$ cat src/rtl/dffr_reset_seq.sv
// Reset sequencer for the async-clear register domains of the CPU core.
// After a block reset or a global re-clear request all domains are held
// cleared and then released one by one in ascending index order. While
// running, a single domain can be re-cleared on request. Every output is
// a flop, so the async-clear pins fed by nreset_o never see glitches.
module dffr_reset_seq #(
    parameter int N_DOMAINS     = 4,
    parameter int ASSERT_CYCLES = 8,
    parameter int GAP_CYCLES    = 4,
    parameter int CNT_W         = 8,
    localparam int IDX_W        = (N_DOMAINS > 1) ? $clog2(N_DOMAINS) : 1
) (
    input  logic                 clk,
    input  logic                 reset,
    input  logic                 rst_req,
    input  logic                 dom_req,
    input  logic [IDX_W-1:0]     dom_sel,
    output logic [N_DOMAINS-1:0] nreset_o,
    output logic                 ready,
    output logic                 busy,
    output logic                 dom_done
);

    typedef enum logic [1:0] {
        ST_ASSERT,
        ST_RELEASE,
        ST_RUN,
        ST_DOM
    } state_t;

    localparam logic [CNT_W-1:0] ASSERT_LAST = CNT_W'(ASSERT_CYCLES - 1);
    localparam logic [CNT_W-1:0] GAP_LAST    = CNT_W'(GAP_CYCLES - 1);
    localparam logic [IDX_W-1:0] IDX_LAST    = IDX_W'(N_DOMAINS - 1);
    // One extra bit so that N_DOMAINS itself is representable for the
    // out-of-range check on dom_sel.
    localparam logic [IDX_W:0]   N_DOM_EXT   = (IDX_W + 1)'(N_DOMAINS);

    state_t               state_reg, state_next;
    logic [CNT_W-1:0]     cnt_reg, cnt_next;
    logic [IDX_W-1:0]     idx_reg, idx_next;
    logic [IDX_W-1:0]     sel_reg, sel_next;
    logic [N_DOMAINS-1:0] nreset_reg, nreset_next;
    logic                 ready_reg, ready_next;
    logic                 busy_reg, busy_next;
    logic                 dom_done_reg, dom_done_next;

    // One-hot decodes of the domain indices. Built per bit so that an index
    // value beyond the last domain simply selects nothing.
    logic [N_DOMAINS-1:0] idx_mask;
    logic [N_DOMAINS-1:0] sel_mask;
    logic [N_DOMAINS-1:0] req_mask;
    logic                 dom_sel_ok;

    genvar gi;
    generate
        for (gi = 0; gi < N_DOMAINS; gi++) begin : g_mask
            assign idx_mask[gi] = (idx_reg == IDX_W'(gi));
            assign sel_mask[gi] = (sel_reg == IDX_W'(gi));
            assign req_mask[gi] = (dom_sel == IDX_W'(gi));
        end
    endgenerate

    assign dom_sel_ok = ({1'b0, dom_sel} < N_DOM_EXT);

    // State, counters and registered outputs; reset forces the clear phase.
    always_ff @(posedge clk) begin
        if (reset) begin
            state_reg    <= ST_ASSERT;
            cnt_reg      <= '0;
            idx_reg      <= '0;
            sel_reg      <= '0;
            nreset_reg   <= '0;
            ready_reg    <= 1'b0;
            busy_reg     <= 1'b1;
            dom_done_reg <= 1'b0;
        end else begin
            state_reg    <= state_next;
            cnt_reg      <= cnt_next;
            idx_reg      <= idx_next;
            sel_reg      <= sel_next;
            nreset_reg   <= nreset_next;
            ready_reg    <= ready_next;
            busy_reg     <= busy_next;
            dom_done_reg <= dom_done_next;
        end
    end

    // Next-state and next-output logic; a global request wins everywhere.
    always_comb begin
        state_next    = state_reg;
        cnt_next      = cnt_reg;
        idx_next      = idx_reg;
        sel_next      = sel_reg;
        nreset_next   = nreset_reg;
        ready_next    = ready_reg;
        busy_next     = busy_reg;
        dom_done_next = 1'b0;

        case (state_reg)
            ST_ASSERT: begin
                nreset_next = '0;
                ready_next  = 1'b0;
                busy_next   = 1'b1;
                if (rst_req) begin
                    cnt_next = '0;
                end else if (cnt_reg == ASSERT_LAST) begin
                    nreset_next[0] = 1'b1;
                    cnt_next       = '0;
                    idx_next       = IDX_W'(1);
                    if (N_DOMAINS == 1) begin
                        state_next = ST_RUN;
                        ready_next = 1'b1;
                        busy_next  = 1'b0;
                    end else begin
                        state_next = ST_RELEASE;
                    end
                end else begin
                    cnt_next = cnt_reg + 1'b1;
                end
            end

            ST_RELEASE: begin
                if (rst_req) begin
                    state_next  = ST_ASSERT;
                    nreset_next = '0;
                    ready_next  = 1'b0;
                    busy_next   = 1'b1;
                    cnt_next    = '0;
                end else if (cnt_reg == GAP_LAST) begin
                    nreset_next = nreset_reg | idx_mask;
                    cnt_next    = '0;
                    if (idx_reg == IDX_LAST) begin
                        state_next = ST_RUN;
                        ready_next = 1'b1;
                        busy_next  = 1'b0;
                    end else begin
                        idx_next = idx_reg + 1'b1;
                    end
                end else begin
                    cnt_next = cnt_reg + 1'b1;
                end
            end

            ST_RUN: begin
                if (rst_req) begin
                    state_next  = ST_ASSERT;
                    nreset_next = '0;
                    ready_next  = 1'b0;
                    busy_next   = 1'b1;
                    cnt_next    = '0;
                end else if (dom_req && dom_sel_ok) begin
                    state_next  = ST_DOM;
                    sel_next    = dom_sel;
                    nreset_next = nreset_reg & ~req_mask;
                    busy_next   = 1'b1;
                    cnt_next    = '0;
                end
            end

            ST_DOM: begin
                if (rst_req) begin
                    state_next  = ST_ASSERT;
                    nreset_next = '0;
                    ready_next  = 1'b0;
                    busy_next   = 1'b1;
                    cnt_next    = '0;
                end else if (cnt_reg == ASSERT_LAST) begin
                    state_next    = ST_RUN;
                    nreset_next   = nreset_reg | sel_mask;
                    dom_done_next = 1'b1;
                    busy_next     = 1'b0;
                end else begin
                    cnt_next = cnt_reg + 1'b1;
                end
            end

            default: begin
                state_next = ST_ASSERT;
            end
        endcase
    end

    assign nreset_o = nreset_reg;
    assign ready    = ready_reg;
    assign busy     = busy_reg;
    assign dom_done = dom_done_reg;

endmodule

$ cat config.mk
export PLATFORM = asap7
export DESIGN_NAME = dffr_reset_seq
export DESIGN_NICKNAME = d
export VERILOG_FILES = /design/src/rtl/dffr_reset_seq.sv
export SDC_FILE = /design/constraint.sdc
export NUM_CORES = 1
export LEC_CHECK = 0
export BUFFER_PORTS_ARGS = -buffer_cell BUFx2_ASAP7_75t_R
export CORE_ASPECT_RATIO = 0.6
export CORE_MARGIN = 1.5
export CORE_UTILIZATION = 50
export CORNER = WC
export CTS_CLUSTER_SIZE = 10
export DETAILED_ROUTE_END_ITERATION = 10
export PLACE_DENSITY_LB_ADDON = 0.25
export SYNTH_ARGS = -nofsm -noshare
export SYNTH_HDL_FRONTEND = slang
export SYNTH_SLANG_ARGS = --single-unit
$ cat constraint.sdc
# times in ps, capacitances in fF
create_clock -name clk -period 769 [get_ports clk]
set_clock_uncertainty 5 [all_clocks]
set_input_delay 153.8 -clock clk [delete_from_list [all_inputs] [get_ports clk]]
set_output_delay 153.8 -clock clk [all_outputs]
set_load 2 [all_outputs]
$ cat asap7_excerpts/config.mk
# Excerpt of asap7/config.mk
# A value set with ?= is a default, which the design's own settings replace.
export DONT_USE_CELLS          = *x1p*_ASAP7* *xp*_ASAP7*
export DONT_USE_CELLS          += SDF* ICG*
export MIN_ROUTING_LAYER       ?= M2
export MIN_CLK_ROUTING_LAYER   ?= M4
export MAX_ROUTING_LAYER       ?= M7
$ cat asap7_excerpts/tech.lef
# Excerpt of asap7/lef/asap7_tech_1x_201209.lef
LAYER M2
  TYPE ROUTING ;
  DIRECTION HORIZONTAL ;
  WIDTH 0.018 ;
  PITCH 0.045 0.036 ;
END M2
LAYER M3
  TYPE ROUTING ;
  DIRECTION VERTICAL ;
  PITCH 0.036 ;
  WIDTH 0.018 ;
END M3
LAYER M4
  TYPE ROUTING ;
  DIRECTION HORIZONTAL ;
  PITCH 0.048 ;
  WIDTH 0.024 ;
END M4
LAYER M5
  TYPE ROUTING ;
  DIRECTION VERTICAL ;
  PITCH 0.048 ;
  WIDTH 0.024 ;
END M5
LAYER M6
  TYPE ROUTING ;
  DIRECTION HORIZONTAL ;
  PITCH 0.064 ;
  WIDTH 0.032 ;
END M6
LAYER M7
  TYPE ROUTING ;
  DIRECTION VERTICAL ;
  PITCH 0.064 ;
  WIDTH 0.032 ;
  TYPE ROUTING ;
  DIRECTION VERTICAL ;
END M7
# Excerpt of asap7/lef/asap7sc7p5t_28_R_1x_220121a.lef
SITE asap7sc7p5t
  CLASS CORE ;
  SIZE 0.054 BY 0.270 ;
END asap7sc7p5t
$ cat asap7_excerpts/setRC.tcl
# Excerpt of asap7/setRC.tcl
# kohm/um and fF/um, for estimates until the routed wires are extracted.
set_layer_rc -layer M2 -resistance 4.62311E-02 -capacitance 1.84542E-01
set_layer_rc -layer M3 -resistance 3.63251E-02 -capacitance 1.53955E-01
set_layer_rc -layer M4 -resistance 2.03083E-02 -capacitance 1.89434E-01
set_layer_rc -layer M5 -resistance 1.93005E-02 -capacitance 1.71593E-01
set_layer_rc -layer M6 -resistance 1.18619E-02 -capacitance 1.76146E-01
set_layer_rc -layer M7 -resistance 1.25311E-02 -capacitance 1.47030E-01
set_wire_rc -signal -resistance 3.23151E-02 -capacitance 1.73323E-01
set_wire_rc -clock -resistance 5.13971E-02 -capacitance 1.44549E-01
$ cat asap7_excerpts/cells.lib
/* Excerpt of the cell library that the flow read, with its values unchanged. Cells: for some kinds
   of gate, the type with the most total area after synthesis of run 1. It also covers part of the
   worst setup path after layout of run 1. Some of that path's arcs have their delay table, in full.
   Units and nominal conditions, the same in each file, are given once. Other cells, attributes and
   tables are omitted. */
/* asap7/lib/NLDM/asap7sc7p5t_AO_RVT_SS_nldm_211120.lib.gz */
library (asap7sc7p5t_AO_RVT_SS_nldm_211120) {
  delay_model : table_lookup;
  capacitive_load_unit (1,ff);
  leakage_power_unit : "1pW";
  time_unit : "1ps";
  voltage_unit : "1V";
  nom_temperature : 100;
  nom_voltage : 0.63;
  operating_conditions (PVT_0P63V_100C) {
    process : 1;
    temperature : 100;
    voltage : 0.63;
  }
  cell (AO21x1_ASAP7_75t_R) {
    area : 0.08748;
    leakage_power () {
      value : 1595.57;
    }
    pin (Y) {
      direction : output;
      function : "(A1 * A2) + (B)";
    }
    pin (A1) {
      direction : input;
      capacitance : 0.514506;
    }
    pin (A2) {
      direction : input;
      capacitance : 0.528252;
    }
    pin (B) {
      direction : input;
      capacitance : 0.529141;
    }
  }
}
/* asap7/lib/NLDM/asap7sc7p5t_INVBUF_RVT_SS_nldm_220122.lib.gz */
library (asap7sc7p5t_INVBUF_RVT_SS_nldm_211120) {
  cell (INVx1_ASAP7_75t_R) {
    area : 0.04374;
    leakage_power () {
      value : 707.158;
    }
    pin (Y) {
      direction : output;
      function : "!A";
    }
    pin (A) {
      direction : input;
      capacitance : 0.578766;
    }
  }
}
/* asap7/lib/NLDM/asap7sc7p5t_OA_RVT_SS_nldm_211120.lib.gz */
library (asap7sc7p5t_OA_RVT_SS_nldm_211120) {
  lu_table_template (delay_template_7x7_x1) {
    variable_1 : input_net_transition;
    variable_2 : total_output_net_capacitance;
  }
  cell (OAI21x1_ASAP7_75t_R) {
    area : 0.11664;
    pin (Y) {
      direction : output;
      function : "(!A1 * !A2) + (!B)";
      timing () {
        related_pin : "A2";
        timing_sense : negative_unate;
        timing_type : combinational;
        cell_rise (delay_template_7x7_x1) {
          index_1 ("5, 10, 20, 40, 80, 160, 320");
          index_2 ("0.72, 1.44, 2.88, 5.76, 11.52, 23.04, 46.08");
          values ( \
            "15.0176, 19.6374, 28.8024, 47.0691, 83.5024, 156.346, 302.021", \
            "16.3733, 20.9956, 30.1969, 48.4706, 84.9119, 157.78, 303.42", \
            "18.913, 23.5581, 32.7193, 51.0865, 87.5827, 160.341, 305.983", \
            "23.016, 28.2691, 37.8724, 56.1437, 92.663, 165.4, 311.097", \
            "28.5238, 35.1494, 46.5346, 66.335, 102.907, 175.657, 321.127", \
            "35.9965, 44.2445, 58.6975, 82.664, 122.738, 195.824, 341.827", \
            "45.8572, 56.72, 75.1071, 105.351, 154.094, 237.068, 381.341" \
          );
        }
      }
    }
    pin (A1) {
      direction : input;
      capacitance : 1.02824;
    }
    pin (A2) {
      direction : input;
      capacitance : 0.874367;
    }
    pin (B) {
      direction : input;
      capacitance : 1.16756;
    }
  }
}
/* asap7/lib/NLDM/asap7sc7p5t_SEQ_RVT_SS_nldm_220123.lib */
library (asap7sc7p5t_SEQ_RVT_SS_nldm_220123) {
  cell (DFFHQNx1_ASAP7_75t_R) {
    area : 0.2916;
    leakage_power () {
      value : 3148.24;
    }
    pin (QN) {
      direction : output;
      function : "IQN";
    }
    pin (CLK) {
      direction : input;
      capacitance : 0.446638;
    }
    pin (D) {
      direction : input;
      capacitance : 0.524726;
    }
    ff (IQN,IQNN) {
      clocked_on : "CLK";
      next_state : "!D";
    }
  }
}
/* asap7/lib/NLDM/asap7sc7p5t_SIMPLE_RVT_SS_nldm_211120.lib.gz */
library (asap7sc7p5t_SIMPLE_RVT_SS_nldm_211120) {
  lu_table_template (delay_template_7x7_x1) {
    variable_1 : input_net_transition;
    variable_2 : total_output_net_capacitance;
  }
  cell (AND2x4_ASAP7_75t_R) {
    area : 0.1458;
    pin (Y) {
      direction : output;
      function : "(A * B)";
      timing () {
        related_pin : "A";
        timing_sense : positive_unate;
        timing_type : combinational;
        cell_fall (delay_template_7x7_x1) {
          index_1 ("5, 10, 20, 40, 80, 160, 320");
          index_2 ("2.88, 5.76, 11.52, 23.04, 46.08, 92.16, 184.32");
          values ( \
            "28.6154, 33.2683, 41.2069, 55.7248, 83.9237, 139.918, 251.681", \
            "30.2668, 34.9419, 42.8763, 57.4039, 85.6072, 141.6, 253.367", \
            "33.8165, 38.4801, 46.4199, 60.959, 89.1822, 145.18, 256.948", \
            "41.166, 45.7894, 53.7064, 68.2705, 96.4793, 152.477, 264.248", \
            "52.9337, 57.8123, 65.9665, 80.587, 108.803, 164.814, 276.547", \
            "68.7094, 74.0895, 82.6853, 97.5509, 125.807, 181.814, 293.544", \
            "90.0822, 96.0803, 105.4, 120.829, 149.275, 205.306, 317.226" \
          );
        }
      }
    }
    pin (A) {
      direction : input;
      capacitance : 0.952813;
    }
    pin (B) {
      direction : input;
      capacitance : 0.914873;
    }
  }
}
Yosys cells after proc, flatten, opt, wreduce, memory -nomap -nowiden:

Cells that the tools add are included.
Widths: inputs -> output; s select.

* add/sub/neg operators: 2
* eq/ne operators: 25
* mux-type cells: 45
* bitwise gates (word level): 6
* reductions and logical operators: 14

Operators by type and width (count)
* $mux 8: 8
* $pmux 8 s4: 1
* $mux 2: 12
* $mux 4: 6
* $eq 2x2->1 const B: 8
* $pmux 4 s4: 1
* $ne 3x3->1 const B: 5
* $mux 1: 13
* $reduce_and 6->1: 2
* $ne 2x2->1 const B: 5
* $reduce_and 3->1: 3
* $add 8x1->8 const B: 1
* $eq 2x1->1 const B: 4
* $eq 8x2->1 const B: 1
* $eq 8x3->1 const B: 1
* $logic_not 2->1: 4
* $or 4x4->4: 2
* $pmux 2 s4: 1
* $and 4x4->4: 1
* $not 4->4: 1
* $pmux 1 s4: 1
* $pmux 2 s2: 1
* $reduce_and 4->1: 1
* $reduce_or 2->1: 2
* 6 further kinds: 7

* bits in registers: 21
* input bits: 6
* word-level logic and storage cells: 100

Logic depth before layout (Yosys ltp):

Gate-level depths: netlist of run 1.

* word-level depth: 6
* depth in mapped cells: 8
* gate-level depth less buffers: 5

Worst setup path before layout of run 1:

Ideal clock, no wire load.

* path kind: input to register
* start point: input port rst_req
* end point: register nreset_reg[2], in the netlist nreset_o[2]
* library setup time: 27.3 ps
* data arrival time: 423.5 ps
* setup slack: 313.2 ps
* stages: 7
* buffers on the path: 3
* path through: BUFx3 > OR3x1 > BUFx2 > OA33x2 > OAI21x1 > OA211x2 > BUFx3

* cells in the longest elaborated chain, start to end: 2
* elaborated cells on any way between the ends: 8

RTL lines
* start: declaration: RTL line 15 `input logic rst_req,`
* $mux 4 (tied with other cells): RTL line 161 `if (rst_req) begin`
* $pmux 4 s4 / $reduce_and 3->1 (equally long branches)
* end signal: assignment: RTL line 81 `nreset_reg <= nreset_next;`
* end: declaration: RTL line 42 `logic [N_DOMAINS-1:0] nreset_reg, nreset_next;`

Parallel ways exist; a longest one is shown, timed or not.
A chain may end at the register's enable or synchronous reset.

Worst setup path after layout of run 1:

* start point: register state_reg[1]
* end point: register state_reg[0]

* cells in the longest elaborated chain, start to end: 3
* elaborated cells on any way between the ends: 12

RTL lines
* start: declaration: RTL line 38 `state_t state_reg, state_next;`
* start signal: assignment: RTL line 77 `state_reg <= state_next;`
* $eq 2x1->1 (tied with other cells): RTL line 99 `case (state_reg)`
* $ne 3x3->1 (no line) / $ne 2x2->1 (equally long branches)
* $reduce_and 6->1 (no line)

Parallel ways exist; a longest one is shown, timed or not.

Cells and area after synthesis of run 1, for the excerpt's cell types:

Cells by type
* DFFHQNx1: count 21, area of all instances 6.124 sq um
* AO21x1: count 13, area of all instances 1.137 sq um
* INVx1: count 26, area of all instances 1.137 sq um
* OAI21x1: count 7, area of all instances 0.816 sq um
* AND2x4: count 1, area of all instances 0.146 sq um
* other types (27): count 98, area of all instances 10.745 sq um
* total: count 166, area of all instances 20.106 sq um

Worst setup path after layout of run 1, arc by arc:

Loads are pin plus wire capacitance. Wire resistance can move a delay away from a plain table lookup.

* path kind: register to register
* launch clock arrival: 70.9 ps

Arcs
* DFFHQNx1: pins CLK -> QN, transitions rise -> fall, input wire delay 0.0 ps, input slew 56.5 ps, fanout 13, output load 10.10 fF, cell delay 147.3 ps
* AND2x4: pins A -> Y, transitions fall -> fall, input wire delay 4.4 ps, input slew 132.2 ps, fanout 4, output load 3.02 fF, cell delay 63.3 ps
* OA211x2: pins A1 -> Y, transitions fall -> fall, input wire delay 0.4 ps, input slew 20.2 ps, fanout 1, output load 1.44 fF, cell delay 52.2 ps
* OAI21x1: pins A2 -> Y, transitions fall -> rise, input wire delay 0.2 ps, input slew 24.1 ps, fanout 10, output load 7.51 fF, cell delay 62.7 ps
* OR4x1: pins C -> Y, transitions rise -> rise, input wire delay 0.6 ps, input slew 120.9 ps, fanout 1, output load 0.56 fF, cell delay 45.6 ps
* AND4x2: pins D -> Y, transitions rise -> rise, input wire delay 0.0 ps, input slew 16.2 ps, fanout 1, output load 0.72 fF, cell delay 50.9 ps

* data arrival time: 498.5 ps
* required time: 820.1 ps
* setup slack: 321.6 ps

==> results of run 1 <==
==> cell families (layout without fill, tap and decap cells) <==
family | Yosys count | after routing | share of synthesized area
buffers and inverters | 40 | 43 | 0.117
AND/OR/NAND/NOR | 52 | 52 | 0.256
flip-flops | 21 | 21 | 0.305
AO/OA/AOI/OAI | 53 | 53 | 0.322
==> metal layers <==
layer	global-route usage	up-vias	share of wire
M7	0	-	0
M6	0	0	0
M5	0.0114	0	0.018
M4	0.0237	13	0.13
M3	0.0924	126	0.41
M2	0.148	814	0.43
M1	-	600	-
==> path summary, 6_finish.rpt <==
| check | cells after the start | slack [ps] | start | to |
|---|---|---|---|---|
| max | 5 | 322 | state_reg[1] | state_reg[0] |
| max reg2reg | 5 | 322 | state_reg[1] | state_reg[0] |
| min reg2reg | 2 | 97 | nreset_o[3] | nreset_o[3] |
| min | 2 | 97 | nreset_o[3] | nreset_o[3] |
==> stage by stage <==
| step | total power [W] | instance area, um2 |
|---|---|---|
| 6_report | 0.0000407 | 21.1 |
| 5_1_grt | 0.0000418 | 21.1 |
| 4_1_cts | 0.0000409 | 21.1 |
| 3_5_place_dp | 0.0000298 | 20.8 |
| 3_3_place_gp | 0.0000298 | 20.8 |
| 2_1_floorplan | 0.0000292 | 20.1 |
==> placed cells by master, fill, tap and decap left out, types with 4 or more instances in the layout <==
cell,instances
AO21x1,13
NOR2x1,8
AND4x1,6
AND2x2,4
OR4x1,4
OA211x2,9
NAND2x1,7
OAI21x1,7
DFFHQNx1,21
OR3x1,10
OA21x2,5
BUFx2,16
INVx1,26
==> report_power, final <==
| group | leakage [nW] | internal, W | switching [W] |
|---|---|---|---|
| clock | 3.77 | 0.00000413 | 0.00000785 |
| sequential | 53.7 | 0.0000254 | 0.000000235 |
| combinational | 216 | 0.00000111 | 0.00000173 |
==> cell type report <==
class	instances	area (um2)
inverters	27	1.21
flip-flops and latches	21	6.12
repair buffers	12	0.875
clock buffers	4	0.292
fillers	191	16.3
well taps	34	0.991
multi-input cells	105	11.6
==> critical path, delay by kind of cell (launching register included) <==
family | cells | cell delay, ps
AOI/OAI and AO/OA | 2 | 115
and+or+nand+nor | 3 | 160
DFF | 1 | 147
==> impl_metrics.ini, run 1 <==
[logic_synthesis]
synth_cell_types = 32
yosys.cell_count.top_type = INVx1
ys.flop_type = DFFHQNx1
yosys.area.top_type = DFFHQNx1
synthTopCellsByArea = DFFHQNx1 (30%), AO21x1 (5.7%), INVx1 (5.7%)
syn_area_per_cell_um2 = 0.121
mappedNetlistArea_um2 = 20.1
async_flop_share = 0
synth_warnings = 1
ys_seq_elements = 21
ys_seq_area_frac = 0.305
synth_nets = 172
synthCells = 166
synthTopCellsByCount = INVx1 (26), DFFHQNx1 (21), AO21x1 (13)
synth_top_cell_area_share = 0.305

[routing]
wl_m4_um = 50
wl_um = 388
viasPerCell = 7.65
dr.pass1.iters = 2
dr_wl_m3_um = 161
drtAntennaViolNets = 0
drc_errors = 0
wire_per_inst_um = 1.91
drtIter0Drc = 33
wl_m2_um = 168
vias = 1553

[cells_and_area]
fin_cells = 203
drive_gt1_frac = 0.278
largest_reg_flops = 8
diodes = 0
syn2layout_area_growth_pct = 5.00
utilization = 0.564
nNetsFinal = 176

[placement]
placedCellCount = 199
gp_congestion = 0.549
port_buffers = 12
place_hpwl_um = 293
dp_slack_ps = 296

[timing]
post-route-min-period_ps = 447
tightest_slew_ps = 167
finalSetupViolCount = 0
drv_slew = 0
rsz0062_at_grt = false
whs_ps = 97.0
tns_ps = 0
hold_viol = 0
setup_slack_ps = 322
fmax_ghz = 2.24
slew_headroom = 0.478
final_min_period_over_clock_period = 0.582

[critical_path]
crit_chain = AND2x4 > OA211x2 > OAI21x1 > OR4x1 > AND4x2
worst_path_largest_cell_delay_ps = 147
worst_ep_arrival_time_ps = 498
critical_path.max_fanout = 13
worstSetupPathType = reg -> reg
endpoint_kind = flip-flop
cp_slowest_cell = DFFHQNx1
start_kind = flip-flop
crit_required_ps = 820

[clocking]
clkTransAtPathRegs_ps = 57
cts_buffers = 3
cts.repair.resized = 0
cts_buffer_depth = 2
cts_sinks = 21
htree_levels = 1
postCtsSetupBuffers = 0
postCtsHoldBufs = 0
clk_latency_ps = 71
cts_tree = done
cts_root_buf = BUFx2

[pwr]
leakagePower_nw = 273
p_per_area_mw_per_mm2 = 1930
peakVddDrop_mv = 0.635

[die]
die_h_um = 7.91
io_pins = 13
rows = 17
core-area_um2 = 37.4
start_util = 0.537
dieArea_um2 = 88.5
die_width_um = 11.2

[grt]
overflow = 0
grt_start_max_net_pins = 14
grt_pass1_wl_um = 640
first_global_vias = 1325
grt_usage = 0.0565

[status]
outcome = complete, no violations

[flow_run]
drv_cap = 0

[min_path]
hold_path.class = reg -> reg
No activity file was read; power rests on OpenSTA's default activity.
==> inputs of run 2 (changes only) <==
==> constraint.sdc (replaced) <==
# times in ps, capacitances in fF
create_clock -name clk -period 420 [get_ports clk]
set_clock_uncertainty 5 [all_clocks]
set_input_delay 84 -clock clk [delete_from_list [all_inputs] [get_ports clk]]
set_output_delay 84 -clock clk [all_outputs]
set_load 2 [all_outputs]
==> run 2 against run 1 <==
- worst hold slack worse by 61 ps
- design area is 4.6% higher
- wire length is 1.8% higher
- non-clock buffer count is 13 higher
- via count is 5.7% higher
- final cell count is 6.4% higher
- critical path type unchanged
==> impl_metrics.ini, run 2 (synthesized netlist as in run 1, its figures left out) <==
[die]
rows = 17
io_pins = 13
dieArea_um2 = 88.5
start_util = 0.537
die_width_um = 11.2
core-area_um2 = 37.4
die_h_um = 7.91

[cells_and_area]
final_cell_mix = BUFx2 (28), INVx1 (26), DFFHQNx1 (20), AO21x1 (13), OR3x1 (10)
drive_gt1_frac = 0.335
diodes = 0
layout_commonest_cell = BUFx2
multi_input_area_um2 = 11.6
n_fill_cell = 184
nNetsFinal = 189
syn2layout_area_growth_pct = 9.86
largest_reg_flops = 8
regArea_um2 = 6.14
utilization = 0.590
fin_cells = 216

[clocking]
htree_levels = 1
cts_buffer_depth = 2
cts_tree = done
postCtsHoldBufs = 0
cts_root_buf = BUFx2
clkTransAtPathRegs_ps = 56
cts_sinks = 21
clk_latency_ps = 71
cts_buffers = 3

[grt]
grt_start_max_net_pins = 12
overflow = 0
first_global_vias = 1433
grt_pass1_wl_um = 656
grt_usage = 0.0574

[critical_path]
crit_required_ps = 464
endpoint_kind = flip-flop
worstSetupPathType = reg -> reg
reg2reg_slack_ps = 12
critical_path.max_fanout = 10
worst_ep_arrival_time_ps = 452
start_kind = flip-flop

[routing]
wire_per_inst_um = 1.83
drc_errors = 0
wl_m4_um = 67
vias = 1641
dr_wl_m3_um = 162
wl_um = 395
drtIter0Drc = 56
viasPerCell = 7.60
drtAntennaViolNets = 0
dr.pass1.iters = 4
wl_m2_um = 154

[pwr]
peakVddDrop_mv = 0.940
p_per_area_mw_per_mm2 = 3360
total_power_w = 0.0000742
leakagePower_nw = 295

[timing]
hold_viol = 0
finalSetupViolCount = 0
rsz0062_at_grt = false
final_min_period_over_clock_period = 0.971
tightest_slew_ps = 124
slew_headroom = 0.613
post-route-min-period_ps = 408
fmax_ghz = 2.45
drv_slew = 0
tns_ps = 0

[placement]
gp_congestion = 0.541
place_hpwl_um = 310
placedCellCount = 211
port_buffers = 12

[min_path]
hold_path.class = in -> reg

[status]
outcome = complete, no violations

[flow_run]
drv_cap = 0
## run 2: cell types whose count changed in the layout (fill, tap and decap cells not counted)
| cell | delta |
|---|---|
| BUFx2 | +12 |
| BUFx3 | +1 |
| DFFHQNx1 | -1 |
| DFFHQNx2 | +1 |
## run 2: repair_timing
item                                    CTS  global route
setup buffers                             0             1
gates resized for setup                   0             1
endpoints found under the setup margin    0             1
## run 2: layout make-up
type                            instances  area share
Clock buffer                            4      0.0132
Inverter                               27      0.0548
Multi-Input combinational cell        105       0.526
Sequential cell                        21       0.278
Tap cell                               34      0.0449
Timing Repair Buffer                   25      0.0832
## run 2: worst max-delay path, stage by stage (launching register included)
cell and delay [ps]:
DFFHQNx1 136, INVx1 48, OR3x1 69, OA33x2 65, OA21x2 40, AOI211x1 22
## run 2: final timing paths
path	from	endpoint	depth (start not counted)
setup / recovery	state_reg[1]	nreset_o[3]	5
hold / removal	reset	cnt_reg[3]	2
setup reg to reg	state_reg[1]	nreset_o[3]	5
hold reg to reg	nreset_o[1]	nreset_o[1]	2
## run 2: power breakdown
| group | leakage [nW] | internal, W | switching [W] |
|---|---|---|---|
| Sequential | 54.2 | 0.0000465 | 0.000000421 |
| Clock | 3.77 | 0.00000756 | 0.0000138 |
| Combinational | 237 | 0.00000234 | 0.00000329 |
## run 2: stage by stage
| stage | cell area, um2 | hold slack [ps] | worst slack [ps] |
|---|---|---|---|
| after detailed placement | 21.7 | 96.3 | 13.4 |
| after floorplan | 20.1 | 89.4 | 13.4 |
| after CTS | 22.0 | 36.5 | 10.4 |
| final | 22.1 | 36.5 | 12.3 |
| after global placement | 21.7 | 94.9 | 17.6 |
| after global routing | 22.1 | 33.6 | 3.59 |
## run 2: per-layer routing
layer / GRT usage / vias to the layer above / share of wire
M7: 0 / - / 0
M6: 0 / 0 / 0
M5: 0.0149 / 0 / 0.028
M4: 0.0274 / 11 / 0.17
M3: 0.0928 / 157 / 0.41
M2: 0.146 / 847 / 0.39
M1: - / 626 / -
==> inputs of run 3 (changes only) <==
--- a/config.mk
+++ b/config.mk
@@ -6,8 +6,9 @@
 export NUM_CORES = 1
 export LEC_CHECK = 0
 export BUFFER_PORTS_ARGS = -buffer_cell BUFx2_ASAP7_75t_R
+export CAP_MARGIN = 10
 export CORE_ASPECT_RATIO = 0.6
-export CORE_MARGIN = 1.5
+export CORE_MARGIN = 1.2
 export CORE_UTILIZATION = 50
 export CORNER = WC
 export CTS_CLUSTER_SIZE = 10
==> run 3 against run 2 <==
- fmax grew 0.41%
- register-to-register slack gained 2 ps
- count of clock-buffer cells in the layout is the same
==> impl_metrics.ini, run 3 (synthesized netlist as in run 1, its figures left out) <==
[pwr]
switching_power_w = 0.0000176
comb_power_share = 0.079
peakVddDrop_mv = 0.989
p_sw_frac = 0.237
p_per_area_mw_per_mm2 = 3370
leakagePower_nw = 293
power.share.clock = 0.289
p_int_w = 0.0000564
pwr-share-seq = 0.633

[critical_path]
worst_path_largest_cell_delay_ps = 119
worstSetupPathType = reg -> reg
critical_path.max_fanout = 10
worst_ep_arrival_time_ps = 471
crit_chain = NOR3x1 > AO211x2 > AOI21x1 > OA211x2 > OR3x1
start_kind = flip-flop
endpoint_kind = flip-flop
crit_required_ps = 485
cp_slowest_cell = DFFHQNx1
critPathTopFamily = compound AO/OA/AOI/OAI gates
crit_buf_inv = 0

[clocking]
cts_root_buf = BUFx2
cts_buffer_depth = 2
clkTransAtPathRegs_ps = 55
cts_sinks = 21
cts_tree = done
clk_latency_ps = 70
htree_levels = 1
postCtsHoldBufs = 0
cts_buffers = 3

[grt]
grt_usage = 0.0654
first_global_vias = 1371
grt_start_max_net_pins = 12
grt_pass1_wl_um = 647
overflow = 0

[placement]
place_hpwl_um = 313
placedCellCount = 210
dp_slack_ps = 17.8
port_buffers = 12
gp_congestion = 0.574

[timing]
hold_viol = 0
post-route-min-period_ps = 406
tns_ps = 0
slew_headroom = 0.654
rsz0062_at_grt = false
setup_slack_ps = 13.9
final_min_period_over_clock_period = 0.967
drv_slew = 0
finalSetupViolCount = 0
tightest_slew_ps = 111
fmax_ghz = 2.46

[die]
die_h_um = 7.31
io_pins = 13
core-area_um2 = 37.2
dieArea_um2 = 77.4
rows = 17
start_util = 0.541
die_width_um = 10.6

[cells_and_area]
largest_reg_flops = 8
syn2layout_area_growth_pct = 9.43
regArea_um2 = 6.14
fin_cells = 215
layout_commonest_cell = BUFx2
nNetsFinal = 188
diodes = 0
n_fill_cell = 186
multi_input_area_um2 = 11.6
drive_gt1_frac = 0.331
final_cell_mix = BUFx2 (28), INVx1 (26), DFFHQNx1 (20), AO21x1 (13), OR3x1 (10)

[routing]
drtAntennaViolNets = 0
wl_um = 394
dr.pass1.iters = 2
drc_errors = 0
wl_m4_um = 59
viasPerCell = 7.47
drtIter0Drc = 56
wire_per_inst_um = 1.83
dr_wl_m3_um = 152
wl_m2_um = 171
vias = 1605

[flow_run]
drv_cap = 0

[status]
outcome = complete, no violations

[min_path]
hold_path.class = in -> reg
==> run 3: worst register-to-register path, stage delays in order, from the launching register on <==
cell and delay [ps]:
DFFHQNx1 119, NOR3x1 61, AO211x2 66, AOI21x1 38, OA211x2 71, OR3x1 45
==> run 3: power by group through the flow <==
stage	logic [W]	registers, W	clock network, W
6_report	0.00000585	0.0000470	0.0000214
5_1_grt	0.00000612	0.0000470	0.0000233
4_1_cts	0.00000575	0.0000470	0.0000218
3_5_place_dp	0.00000572	0.0000490	0
3_3_place_gp	0.00000571	0.0000490	0
2_1_floorplan	0.00000420	0.0000489	0
==> run 3: path summary, 6_finish.rpt <==
kind,from,endpoint,slack (ps),cells after the start
max,cnt_reg[0],cnt_reg[7],14,5
min,reset,cnt_reg[3],37,2
max reg2reg,cnt_reg[0],cnt_reg[7],14,5
min reg2reg,nreset_o[1],nreset_o[1],96,2
==> run 3: metrics by stage <==
step / total power [W] / hold slack [ps] / area (um2) / util
floorplan: 0.0000531 / 89.4 / 20.1 / -
detailed placement: 0.0000547 / 96.8 / 21.6 / 0.582
CTS: 0.0000745 / 35.5 / 21.9 / 0.589
finish: 0.0000742 / 37.2 / 22.0 / 0.592
global route: 0.0000764 / 33.8 / 22.0 / 0.592
global placement: 0.0000547 / 93.1 / 21.6 / 0.582
==> run 3: layout make-up <==
cell class                 count  area share
inverter                      27      0.0550
sequential                    21       0.279
multi-input combinational    105       0.528
clock buffer                   4      0.0133
tap                           34      0.0451
timing repair buffer          24      0.0795
==> run 3: repair_timing <==
item,4_1_cts,5_1_grt
setup buffers,0,1
endpoints found under the setup margin,0,1
resized for setup,0,1
==> run 3: routing by layer <==
metal  part of all wire  vias up  track usage
M4                 0.15       12       0.0232
M2                 0.43      837        0.176
M3                 0.39      132        0.101
M1                    -      624            -
M7                    0        -            0
M5                0.025        0       0.0190
M6                    0        0            0
